$ cat config.mk
export PLATFORM = ihp-sg13g2
export DESIGN_NAME = logo_motion_ctrl
export DESIGN_NICKNAME = d
export VERILOG_FILES = /design/src/rtl/logo_motion_ctrl.sv
export SDC_FILE = /design/constraint.sdc
export NUM_CORES = 1
export LEC_CHECK = 0
export BUFFER_PORTS_ARGS = -buffer_cell sg13g2_buf_2
export CAP_MARGIN = 20
export CORE_MARGIN = 17
export CORE_UTILIZATION = 26
export DETAILED_ROUTE_END_ITERATION = 8
export PLACE_DENSITY = 0.48
export SLEW_MARGIN = 40
export SYNTH_ARGS = -nofsm -noshare
export SYNTH_HDL_FRONTEND = slang
export SYNTH_SLANG_ARGS = --single-unit
$ cat constraint.sdc
create_clock -name clk -period 1.35 [get_ports clk]
set_input_delay 0.2025 -clock clk [delete_from_list [all_inputs] [get_ports clk]]
set_output_delay 0.2025 -clock clk [all_outputs]
set_load 0.05 [all_outputs]
$ cat src/rtl/logo_motion_ctrl.sv
// Purpose: frame-rate ping-pong animation of the logo offset delt, paced by VGA vsync.
// Latency: frame_tick 3 clk after vsync goes active; delt/dir update 1 clk after frame_tick.
// Backpressure: none; the painter samples delt freely, enable low freezes motion in place.
module logo_motion_ctrl #(
  parameter int MAX_DELT      = 100,
  parameter int STEP          = 2,
  parameter int FRAME_DIV     = 1,
  parameter int DWELL         = 30,
  parameter int VS_ACTIVE_LOW = 1
) (
  input  logic        clk,
  input  logic        rst,
  input  logic        enable,
  input  logic        vsync,
  output logic [10:0] delt,
  output logic        dir,
  output logic        frame_tick
);

  // Level vsync rests at between pulses; synchronizer flops reset here.
  localparam logic        VS_IDLE  = 1'(VS_ACTIVE_LOW != 0);
  localparam logic [11:0] MAX12    = 12'(MAX_DELT);
  localparam logic [11:0] STEP12   = 12'(STEP);
  localparam logic [10:0] MAX11    = 11'(MAX_DELT);
  localparam logic [10:0] STEP11   = 11'(STEP);
  localparam logic [7:0]  DIV_LAST = 8'(FRAME_DIV - 1);
  localparam logic [7:0]  DWELL8   = 8'(DWELL);

  typedef enum logic [2:0] {
    S_IDLE   = 3'd0,
    S_RIGHT  = 3'd1,
    S_HOLD_R = 3'd2,
    S_LEFT   = 3'd3,
    S_HOLD_L = 3'd4
  } state_t;

  logic        vs_s1_q, vs_s1_d;
  logic        vs_s2_q, vs_s2_d;
  logic        vs_s3_q, vs_s3_d;
  logic        tick_q, tick_d;
  state_t      state_q, state_d;
  logic [10:0] delt_q, delt_d;
  logic        dir_q, dir_d;
  logic [7:0]  frame_cnt_q, frame_cnt_d;
  logic [7:0]  dwell_cnt_q, dwell_cnt_d;

  logic        act1, act2, act3;
  logic [11:0] sum_up;
  logic        upd;

  // Synchronizer chain plus edge-detect stage, and the frame-start qualifier.
  // s1 only confirms that the pulse is still active one sample later, so a
  // 1-clk spike never ticks; s3 must be inactive, so one pulse gives one tick.
  always_comb begin
    vs_s1_d = vsync;
    vs_s2_d = vs_s1_q;
    vs_s3_d = vs_s2_q;
    act1    = vs_s1_q ^ VS_IDLE;
    act2    = vs_s2_q ^ VS_IDLE;
    act3    = vs_s3_q ^ VS_IDLE;
    tick_d  = act2 & act1 & ~act3;
  end

  // Motion FSM: next state, offset, direction and frame/dwell counters.
  always_comb begin
    state_d     = state_q;
    delt_d      = delt_q;
    dir_d       = dir_q;
    frame_cnt_d = frame_cnt_q;
    dwell_cnt_d = dwell_cnt_q;
    sum_up      = {1'b0, delt_q} + STEP12;
    upd         = tick_q && (frame_cnt_q == DIV_LAST);

    if (!enable) begin
      // Freeze wins over any coincident update; offset and direction are kept.
      state_d     = S_IDLE;
      frame_cnt_d = 8'd0;
      dwell_cnt_d = 8'd0;
    end else begin
      case (state_q)
        S_IDLE: begin
          frame_cnt_d = 8'd0;
          dwell_cnt_d = 8'd0;
          state_d     = dir_q ? S_RIGHT : S_LEFT;
        end
        S_RIGHT: begin
          if (tick_q) begin
            if (upd) begin
              frame_cnt_d = 8'd0;
              if (sum_up >= MAX12) begin
                delt_d  = MAX11;
                state_d = S_HOLD_R;
              end else begin
                delt_d = sum_up[10:0];
              end
            end else begin
              frame_cnt_d = frame_cnt_q + 8'd1;
            end
          end
        end
        S_HOLD_R: begin
          if (tick_q) begin
            if (dwell_cnt_q >= DWELL8) begin
              dir_d       = 1'b0;
              state_d     = S_LEFT;
              dwell_cnt_d = 8'd0;
            end else begin
              dwell_cnt_d = dwell_cnt_q + 8'd1;
            end
          end
        end
        S_LEFT: begin
          if (tick_q) begin
            if (upd) begin
              frame_cnt_d = 8'd0;
              if ({1'b0, delt_q} <= STEP12) begin
                delt_d  = 11'd0;
                state_d = S_HOLD_L;
              end else begin
                delt_d = delt_q - STEP11;
              end
            end else begin
              frame_cnt_d = frame_cnt_q + 8'd1;
            end
          end
        end
        S_HOLD_L: begin
          if (tick_q) begin
            if (dwell_cnt_q >= DWELL8) begin
              dir_d       = 1'b1;
              state_d     = S_RIGHT;
              dwell_cnt_d = 8'd0;
            end else begin
              dwell_cnt_d = dwell_cnt_q + 8'd1;
            end
          end
        end
        default: begin
          state_d     = S_IDLE;
          frame_cnt_d = 8'd0;
          dwell_cnt_d = 8'd0;
        end
      endcase
    end
  end

  // State registers; synchronizer flops reset to the inactive sync level.
  always_ff @(posedge clk or negedge rst) begin
    if (!rst) begin
      vs_s1_q     <= VS_IDLE;
      vs_s2_q     <= VS_IDLE;
      vs_s3_q     <= VS_IDLE;
      tick_q      <= 1'b0;
      state_q     <= S_IDLE;
      delt_q      <= 11'd0;
      dir_q       <= 1'b1;
      frame_cnt_q <= 8'd0;
      dwell_cnt_q <= 8'd0;
    end else begin
      vs_s1_q     <= vs_s1_d;
      vs_s2_q     <= vs_s2_d;
      vs_s3_q     <= vs_s3_d;
      tick_q      <= tick_d;
      state_q     <= state_d;
      delt_q      <= delt_d;
      dir_q       <= dir_d;
      frame_cnt_q <= frame_cnt_d;
      dwell_cnt_q <= dwell_cnt_d;
    end
  end

  assign delt       = delt_q;
  assign dir        = dir_q;
  assign frame_tick = tick_q;

endmodule
# Yosys cells after proc, flatten, opt, wreduce, memory -nomap -nowiden
# Cells that the tools add are included.
[classes]
n_eq_ne = 26
order_cmp = 3
muxes = 33
n_reduce_logical = 12
bitwise_logic = 4
n_addsub = 4
[ops]
columns = ["cell", "count"]
rows = [
  ["$mux W11", 6],
  ["$mux W8", 6],
  ["$mux W3", 11],
  ["$pmux W8 S2", 2],
  ["$ne A3 B3 Y1 const B", 10],
  ["$pmux W11 S2", 1],
  ["$ne A2 B2 Y1 const B", 10],
  ["$add A8 B1 Y8 const B", 2],
  ["$pmux W3 S5", 1],
  ["$add A11 B2 Y12 const B", 1],
  ["$ge A12 B7 Y1 const B", 1],
  ["$reduce_and A6 Y1", 2],
  ["$le A11 B2 Y1 const B", 1],
  ["$sub A11 B2 Y11 const B", 1],
  ["$reduce_and A10 Y1", 1],
  ["$ge A8 B5 Y1 const B", 1],
  ["$logic_not A8 Y1", 1],
  ["$eq A3 B2 Y1 const B", 2],
  ["$ne A3 B2 Y1 const B", 2],
  ["$mux W1", 4],
  ["$reduce_and A2 Y1", 2],
  ["$reduce_bool A2 Y1", 2],
  ["$reduce_or A2 Y1", 2],
  ["$eq A3 B1 Y1 const B", 1],
  ["other kinds (7)", 9],
]
[totals]
ff_bits = 35
in_bits = 4
output_inout_bits = 13
wordCells = 91

# Logic depth before layout (Yosys ltp)
# Gate-level depths: netlist of the first run.
[logic_depth]
depth_word = 7
depth_mapped = 7
depth_no_buf = 5

# Least setup slack after synthesis of the first run
# No wires, ideal clock.
[synth_timing]
kind = "register to register"
start = "register delt_q[1], in the netlist delt[1]"
end = "register delt_q[2], in the netlist delt[2]"
n_path_buf = 1
synth_period_minus_slack_ns = 1.317
stages_incl_launch_ff = 7
t_required_ns = 1.212
arrival_ns = 1.179
path_slack_ns = 0.033
setup_time_ns = 0.138
cell_sequence = "dfrbpq_1 > or4_1 > buf_4 > a221oi_1 > nand3_1 > o21ai_1 > a21oi_1"
[synth_via]
elab_chain_cells = 6
[synth_lines]
columns = ["item", "line_no", "rtl"]
rows = [
  ["start: declaration", "42", "logic [10:0] delt_q, delt_d;"],
  ["start signal: assignment", "165", "delt_q <= delt_d;"],
  ["$add A11 B2 Y12", "71", "sum_up = {1'b0, delt_q} + STEP12;"],
  ["$ge A12 B7 Y1", "90", "if (sum_up >= MAX12) begin"],
  ["$mux W11", "90", ""],
  ["$mux W11", "88", "if (upd) begin"],
  ["$mux W11", "87", "if (tick_q) begin"],
  ["$pmux W11 S2 (*)", "80", "case (state_q)"],
]
# Mark *: on every way between the ends. The rest lies on a longest branch, timed or not. The select of a mux whose other input is x is not followed.
# A chain may end at the register's enable or synchronous reset.

# Worst setup path in the final report of the first run
[layout_timing]
start = "register frame_cnt_q[3]"
end = "register delt_q[4], in the netlist delt[4]"
[layout_via]
elab_chain_cells = 4
[layout_lines]
columns = ["item", "line_no", "rtl"]
rows = [
  ["start: declaration", "44", "logic [7:0] frame_cnt_q, frame_cnt_d;"],
  ["start signal: assignment", "167", "frame_cnt_q <= frame_cnt_d;"],
  ["$logic_not A8 Y1 (*)", "72", "upd = tick_q && (frame_cnt_q == DIV_LAST);"],
  ["$logic_and A1 B1 Y1 (*)", "72", ""],
  ["$ne A2 B2 Y1 (no source line)", "-", ""],
  ["$reduce_and A6 Y1 (no source line) (*)", "-", ""],
]
# Mark *: on every way between the ends. The rest lies on a longest branch, timed or not.

==> metrics.txt, run 1 <==
outcome completed; TritonRoute pass-1 iters 4; Slew @ Worst Pin 240 ps; Avg WL per Cell 22.9 µm; CP Cell Sequence or4_1 -> or4_1 -> buf_1 -> a21oi_1 -> nand2b_1 -> nand3_1; HP Start vsync; die area 22400 µm²; # DRC 0; RSZ-0062 raised after global routing no; r2r endpoint delt[4]; Max Slew Vio Count 0; fmax 0.815 GHz; I/O pins 17; DPL Wire Length 4720 µm; Area growth, synth to finish 11.5%; nets@finish 282; final setup vio count 0; via/cell ratio 6.40; Metal3 Wirelength 2870 µm; Max IR drop VDD 7.04 mV; Worst-path clk slew 40 ps; Yosys reg bits 31; clock sink total 31; core area 13100 µm²; first-pass GRT wire length 10600 µm; R2R depth 6; critical path arrival 1330 ps; max-fanout violation count 0; number of H-tree levels 3; Cell Rows 30; CTS tree built; P per Cell Area 828 nW/µm²; max-cap violation count 0; Syn Inst Count 230; total CTS buffers 9; Tightest Hold Check Type input pin to register; Longest Clk Path Bufs 2; leak pwr 0.585 µW; initial drt markers 114; Mean Syn Cell Area 15.2 µm²; crit path max fanout 8; share of layout cells above drive strength 1 0.126; Final Hold Vio Count 0; clk_skew 3.82 ps; Worst Setup SP frame_cnt_q[3]; most frequent cell on the critical path or4_1; Worst-Skew Late Latency 220 ps; starting density of the core 0.267; crit path time final 1230 ps; setup TNS 0 ps; crit share post-route 0.909; CP max stage cell or4_1; GRT Total Usage 0.0417; Synthesis Warnings 1; DR WL Metal4 51 µm; Critical Path End Type register; port bufs 15; capture point of the critical path delt[4]; most frequent cells in the layout dfrbpq_1 (31), buf_1 (30), o21ai_1 (24); Mapped Area 3490 µm²; R2R setup slack 120 ps; Fill cells 902; WHS 85.5 ps; Detail Route Antenna Nets 0; Taps Inserted 0; Net Count, Synth 234; synth unique cells 33; initial antenna violation count 0; largest net degree at the start of global routing 9; register area share after synthesis 0.436; critical path type register to register; # hold bufs at CTS 0; Total Wirelength 6340 µm; height of the die 150 µm; slew margin rel. 0.904; GRT overflow 0; n_diodes 0; Worst Path Required 1450 ps; detailed-route via count 1772; crit start category register; commonest non-fill, non-tap cell in the layout dfrbpq_1; Crit Reg-Reg Startpoint frame_cnt_q[3]; routability cong. 0.446; vias in the first global route 1849; Clock Tree Root buf_4; Horiz. Die Dim 150 µm; highest cell delay on the worst timing path 270 ps; Metal2 WL 3410 µm
[worst min path at each step]
stage	end	depth (start not counted)
3_3_place_gp	vs_s3_q	0
5_1_grt	vs_s1_q	2
3_5_place_dp	vs_s2_q	0
2_1_floorplan	vs_s2_q	0
6_report	vs_s1_q	2
4_1_cts	vs_s1_q	2
[state kept, by name (all words and copies together), names as in the netlist]
register	cells
frame_tick	1
vs_s3_q	1
delt	10
vs_s2_q	1
dir	1
vs_s1_q	1
state_q	3
frame_cnt_q	8
dwell_cnt_q	5
[logic make-up (layout without fill, tap and decap cells)]
family,count (synthesis),after routing,share of synthesized area
other,1,1,0.00208
DFF,31,31,0.436
muxes,8,8,0.0416
buffers and inverters,28,75,0.0656
and+or+nand+nor,107,107,0.294
xor gates and xnor gates,1,1,0.00416
AOI/OAI and AO/OA,54,54,0.157
[critical path: cells and delay by family (launching register included)]
kind                   cells  cell delay (ps)
DFF                        1              210
AOI/OAI and AO/OA          1              100
and+or+nand+nor            4              650
buffers and inverters      1              150
[Yosys cell counts (all sizes together)]
library cell | count | area [µm²]
and2 | 8 | 72.6
a21oi | 17 | 171
dfrbpq | 31 | 1520
a21o | 7 | 88.9
inv | 17 | 92.5
tielo | 1 | 7.26
nand4 | 4 | 43.5
nand2 | 10 | 72.6
and3 | 3 | 38.1
nand2b | 7 | 63.5
nor3 | 14 | 134
nor4 | 5 | 65.3
buf | 11 | 136
mux2 | 8 | 145
a221oi | 1 | 14.5
nand3 | 12 | 109
nand3b | 4 | 50.8
nor2 | 23 | 171
a22oi | 5 | 54.2
nor2b | 2 | 18.1
or4 | 5 | 72.6
or2 | 4 | 36.3
or3 | 6 | 78.0
xnor2 | 1 | 14.5
o21ai | 24 | 218
[routing by layer]
metal   vias up  share of wire  track usage
Metal5        -              0            0
Metal3       23           0.45       0.0695
Metal4        0         0.0081            0
Metal1      926              -            -
Metal2      823           0.54        0.100
[through the flow]
step	setup WS, ps	total power (µW)	std cells	area (µm²)	utilization
2_1_floorplan	32.8	2440	230	3490	-
3_3_place_gp	92.6	2710	262	3690	0.283
3_5_place_dp	82.5	2700	262	3690	0.283
4_1_cts	87.7	3180	272	3830	0.293
5_1_grt	7.93	3420	277	3880	0.297
6_report	123	3220	277	3880	0.297
[where the power goes]
group	internal, µW	switching (µW)
Sequential	1470	110
Clock	245	219
Combinational	438	737
Total	2150	1070
[timing repair]
action	CTS	global route
hold endpoints to repair	0	0
endpoints found under the setup margin	0	3
gates resized for setup	0	1
setup buffers	0	5
[cell type report]
class	instances	area, µm²	share of cell area
clock buffer	9	131	0.0336
clock inverter	1	5.44	0.00140
inverter	17	92.5	0.0238
multi-input combinational	170	1740	0.447
sequential	31	1520	0.391
tie	1	7.26	0.00187
timing repair buffer	48	392	0.101
Power figures use the tool's default switching activity.
==> run 2: changes to the inputs <==
Settings changed: CTS_BUF_LIST set to sg13g2_buf_8 sg13g2_buf_16, REMOVE_ABC_BUFFERS set to 1.
==> run 2 against run 1 <==
Net effect: combinational power shrank 7%; flip-flop and latch count is the same; setup slack gained 3.0 ps; sequential share of layout area shrank 0.18 points; critical endpoint is now delt[2].
==> metrics.txt, run 2 (synthesized netlist as in run 1, its figures left out) <==
outcome completed; P per Cell Area 883 nW/µm² (+6.7%); highest cell delay on the worst timing path 320 ps (+50 ps); crit path max fanout 7 (-1); vias in the first global route 1829 (-1.1%); slew margin rel. 0.906 (+0.00164); max-fanout violation count 0 (unchanged); Worst-Skew Late Latency 170 ps (-50 ps); crit share post-route 0.907 (-0.00224); fmax 0.817 GHz (+0.25%); # DRC 0 (unchanged); starting density of the core 0.267 (unchanged); Slew @ Worst Pin 236 ps (-4.10 ps); final setup vio count 0 (unchanged); placed cell areas 3690 µm² (-0.15%); core area 13100 µm² (unchanged); height of the die 150 µm (unchanged); share of layout cells above drive strength 1 0.122 (-0.00458); Max Slew Vio Count 0 (unchanged); Longest Clk Path Bufs 2 (unchanged); Hold Path Depth 2 (unchanged); Worst-path clk slew 30 ps (about the same); Max IR drop VDD 21.7 mV (+210%); crit start category register; initial drt markers 104 (-8.8%); clock sink total 31 (unchanged); Total Wirelength 6340 µm (about the same); TritonRoute pass-1 iters 4 (unchanged); CP max stage cell or4_1; Final Hold Vio Count 0 (unchanged); total power 3450 µW (+7.2%); max-cap violation count 0 (unchanged); Avg WL per Cell 23.4 µm (+2.3%); Tightest Hold Check Type input pin to register; CP Depth 6 (unchanged); GRT Total Usage 0.0415 (-0.000180); # hold bufs at CTS 0 (unchanged); DPL Wire Length 4690 µm (-0.61%); crit path time final 1220 ps (-3.02 ps); Area growth, synth to finish 12.0%; GRT overflow 0 (unchanged); number of H-tree levels 3 (unchanged); routability cong. 0.463 (+4.0%); first-pass GRT wire length 10300 µm (-2.0%); RSZ-0062 raised after global routing no; Critical Path End Type register; Cell Rows 30 (unchanged); max FFs per register 10 (unchanged); commonest non-fill, non-tap cell in the layout dfrbpq_1; initial antenna violation count 0 (unchanged); via/cell ratio 6.55 (+2.3%); Fill cells 891 (-1.2%); largest net degree at the start of global routing 9 (unchanged); Clock Tree Root buf_8; CP top delay family simple AND/OR/NAND/NOR gates; Horiz. Die Dim 150 µm (unchanged); n_diodes 0 (unchanged); port bufs 15 (unchanged); Worst Path Required 1400 ps (-50 ps); Metal3 Wirelength 3040 µm (+6.0%); Detail Route Antenna Nets 0 (unchanged); Post-CTS Setup Inserts 0 (unchanged); CP Buf/Inv Count 1 (unchanged); Resize count post-CTS 0 (unchanged); critical path arrival 1270 ps (-60 ps); R2R depth 6 (unchanged); dpl cells 261 (-0.38%); critical path type register to register; final instance area 3900 µm² (+0.47%); setup TNS 0 ps (unchanged); die area 22400 µm² (unchanged); CP Cell Sequence or4_1 -> a221oi_1 -> buf_1 -> nand3_1 -> o21ai_1 -> a21oi_1; detailed-route via count 1774 (+0.11%); total CTS buffers 9 (unchanged); clk_skew 2.64 ps (-1.17 ps); Taps Inserted 0 (unchanged); CTS tree built; I/O pins 17 (unchanged); most frequent cells in the layout dfrbpq_1 (31), buf_1 (25), o21ai_1 (24); nets@finish 276 (-2.1%); Non-Filler Instances 271 (-2.2%); leak pwr 0.585 µW (about the same); DR WL Metal4 108 µm (+110%); Metal2 WL 3190 µm (-6.6%)
## run 2: cell types whose count changed in the layout (fill, tap and decap cells not counted)
| cell | delta |
|---|---|
| buf_1 | -5 |
| buf_4 | -11 |
| buf_8 | +9 |
| nor3_1 | +1 |
| nor3_2 | -1 |
| buf_2 | +1 |
## run 2: power breakdown
part           total [µW]  internal (µW)  switching (µW)
clock network         759            490             269
logic                1100            394             707
registers            1590           1470             116
## run 2: worst register-to-register path, stage by stage, from the launching register on
cell	delay [ps]
dfrbpq_1	220
or4_1	320
a221oi_1	160
buf_1	170
nand3_1	110
o21ai_1	50
a21oi_1	80
## run 2: layout make-up
class	count	area (µm²)	area share
Timing Repair Buffer	42	336	0.0860
Inverter	17	92.5	0.0237
Sequential cell	31	1520	0.389
Clock buffer	9	212	0.0544
Multi-Input combinational cell	170	1730	0.444
Clock inverter	1	5.44	0.00139
Tie cell	1	7.26	0.00186
## run 2: final timing paths
| check | start | to | slack, ps |
|---|---|---|---|
| setup / recovery | delt[2] | delt[2] | 130 |
| hold / removal | vsync | vs_s1_q | 140 |
| setup reg to reg | delt[2] | delt[2] | 130 |
| hold reg to reg | vs_s1_q | vs_s2_q | 200 |
| max in group asynchronous | rst | delt[5] | 790 |
| min in group asynchronous | rst | dwell_cnt_q[0] | 260 |
## run 2: routing by layer
metal | track usage | part of all wire
Metal5 | 0 | 0
Metal4 | 0 | 0.017
Metal3 | 0.0711 | 0.48
Metal2 | 0.0976 | 0.50
## run 2: through the flow
step | utilization | setup slack (ps) | hold slack [ps]
6_report | 0.299 | 126 | 137
5_1_grt | 0.299 | 40.6 | 130
4_1_cts | 0.299 | 137 | 128
3_5_place_dp | 0.282 | 155 | 198
3_3_place_gp | 0.282 | 132 | 196
2_1_floorplan | - | 23.6 | 193
==> run 3: changes to the inputs <==
Settings changed: MAX_ROUTING_LAYER set to Metal4.
==> run 3 against run 2 <==
Net effect: setup slack gained 8.1 ps; clock power fell by 0.5%; sequential power barely moved; sequential share of layout area did not move; power is 0.26% lower; die area is the same; fmax increased by 0.67%; flip-flop and latch count is the same; clock-buffer cell count stayed put; critical path depth is the same; cell count unchanged.
==> metrics.txt, run 3 (synthesized netlist as in run 1, its figures left out) <==
outcome completed; CTS tree built; highest cell delay on the worst timing path 310 ps (about the same); crit start category register; Max Slew Vio Count 0 (unchanged); first-pass GRT wire length 10400 µm (+0.14%); Slew @ Worst Pin 234 ps (-2.43 ps); via/cell ratio 6.51 (-0.51%); Fill cells 891 (unchanged); detailed-route via count 1765 (-0.51%); crit share post-route 0.901 (-0.00600); total power 3440 µW (-0.26%); crit path time final 1220 ps (-8.11 ps); Worst-Skew Late Latency 170 ps (about the same); largest net degree at the start of global routing 9 (unchanged); TritonRoute pass-1 iters 4 (unchanged); max-cap violation count 0 (unchanged); WHS 139 ps (+1.35 ps); CP max stage cell or4_1; Hold Path Depth 2 (unchanged); critical path arrival 1260 ps (about the same); starting density of the core 0.267 (unchanged); Total Wirelength 6330 µm (-0.16%); R2R setup slack 130 ps (about the same); die area 22400 µm² (unchanged); final setup vio count 0 (unchanged); Final Hold Vio Count 0 (unchanged); crit path max fanout 8 (+1); P per Cell Area 881 nW/µm² (-0.26%); Area growth, synth to finish 12.0% (unchanged); I/O pins 17 (unchanged); sw power 1080 µW (-0.83%); critical path type register to register; Tightest Hold Check Type input pin to register; setup TNS 0 ps (unchanged); R2R depth 6 (unchanged); CP top delay family simple AND/OR/NAND/NOR gates; Cell Rows 30 (unchanged); Worst Hold End vs_s1_q; Critical Path End Type register; height of the die 150 µm (unchanged); slew margin rel. 0.907 (+0.000969); Worst-path clk slew 30 ps (about the same); port bufs 15 (unchanged); Horiz. Die Dim 150 µm (unchanged); DPL Wire Length 4690 µm (unchanged); Switching Share 0.315 (-0.00182); # hold bufs at CTS 0 (unchanged); dpl cells 261 (unchanged); Max IR drop VDD 21.6 mV (-0.83%); vias in the first global route 1835 (+0.33%); max-fanout violation count 0 (unchanged); Taps Inserted 0 (unchanged); Worst Path Required 1400 ps (about the same); number of H-tree levels 3 (unchanged); Resize count post-CTS 0 (unchanged); CP Cell Sequence or4_1 -> a221oi_1 -> buf_1 -> nand3_1 -> o21ai_1 -> a21oi_1; Seq pwr share 0.461 (about the same); fmax 0.822 GHz (+0.67%); share of total power in the clock network 0.220 (about the same); nets@finish 276 (unchanged); leak pwr 0.585 µW (unchanged); HP Start vsync; initial drt markers 103 (-0.96%); clock sink total 31 (unchanged); Avg WL per Cell 23.4 µm (-0.16%); GRT Total Usage 0.0575 (+0.0161); Crit Reg-Reg Startpoint delt[3]; n_diodes 0 (unchanged); Detail Route Antenna Nets 0 (unchanged); Int Pwr 2350 µW (about the same); initial antenna violation count 0 (unchanged); routability cong. 0.570 (+23%); clk_skew 2.99 ps (+0.344 ps); share of layout cells above drive strength 1 0.122 (unchanged); Longest Clk Path Bufs 2 (unchanged); most frequent cells in the layout dfrbpq_1 (31), buf_1 (25), o21ai_1 (24); max FFs per register 10 (unchanged); total CTS buffers 9 (unchanged); Clock Tree Root buf_8; core area 13100 µm² (unchanged); commonest non-fill, non-tap cell in the layout dfrbpq_1; RSZ-0062 raised after global routing no; r2r endpoint delt[2]; # DRC 0 (unchanged); Post-CTS Setup Inserts 0 (unchanged); Non-Filler Instances 271 (unchanged); CP Depth 6 (unchanged); combinational share of power 0.319 (about the same); CP Buf/Inv Count 1 (unchanged); GRT overflow 0 (unchanged)
## run 3: cell counts in the layout (fill, tap and decap cells not counted)
No cell type changed its count.
## run 3: worst reg2reg max path, delay by kind of cell, from the launching register on
| family | cells | stage delay, ps |
|---|---|---|
| compound gates | 3 | 280 |
| buf+inv | 1 | 160 |
| flops | 1 | 230 |
| simple gates | 2 | 420 |
## run 3: layout make-up
class                           instances  area [µm²]  area share
Clock buffer                            9         212      0.0544
Clock inverter                          1        5.44     0.00139
Inverter                               17        92.5      0.0237
Multi-Input combinational cell        170        1730       0.444
Sequential cell                        31        1520       0.389
Tie cell                                1        7.26     0.00186
Timing Repair Buffer                   42         336      0.0860
## run 3: power groups by stage
stage | combinational, µW | sequential, µW | clock, µW
final | 1100 | 1580 | 755
after global routing | 1210 | 1610 | 819
after CTS | 1100 | 1590 | 776
after detailed placement | 1090 | 1600 | 0
after global placement | 1100 | 1600 | 0
after floorplan | 575 | 1770 | 0
## run 3: per-stage QoR
step	area [µm²]	utilization	setup slack, ps
after floorplan	3350	-	23.6
after global routing	3900	0.299	40.6
final	3900	0.299	134
after global placement	3690	0.282	132
after CTS	3900	0.299	137
after detailed placement	3690	0.282	155
## run 3: layer usage
layer   GRT usage  vias to the layer above  wire length (µm)
Metal5          -                        -                 0
Metal1          -                      922                 -
Metal4          0                        0               100
Metal2     0.0976                      822              3180
Metal3     0.0711                       21              3050
## run 3: worst max path at each step
stage	startpoint	end	slack, ps
global placement	delt[3]	delt[2]	130
global route	delt[3]	delt[4]	40
finish	delt[3]	delt[2]	130
floorplan	delt[1]	delt[2]	20
detailed placement	delt[3]	delt[4]	160
CTS	delt[3]	delt[4]	140
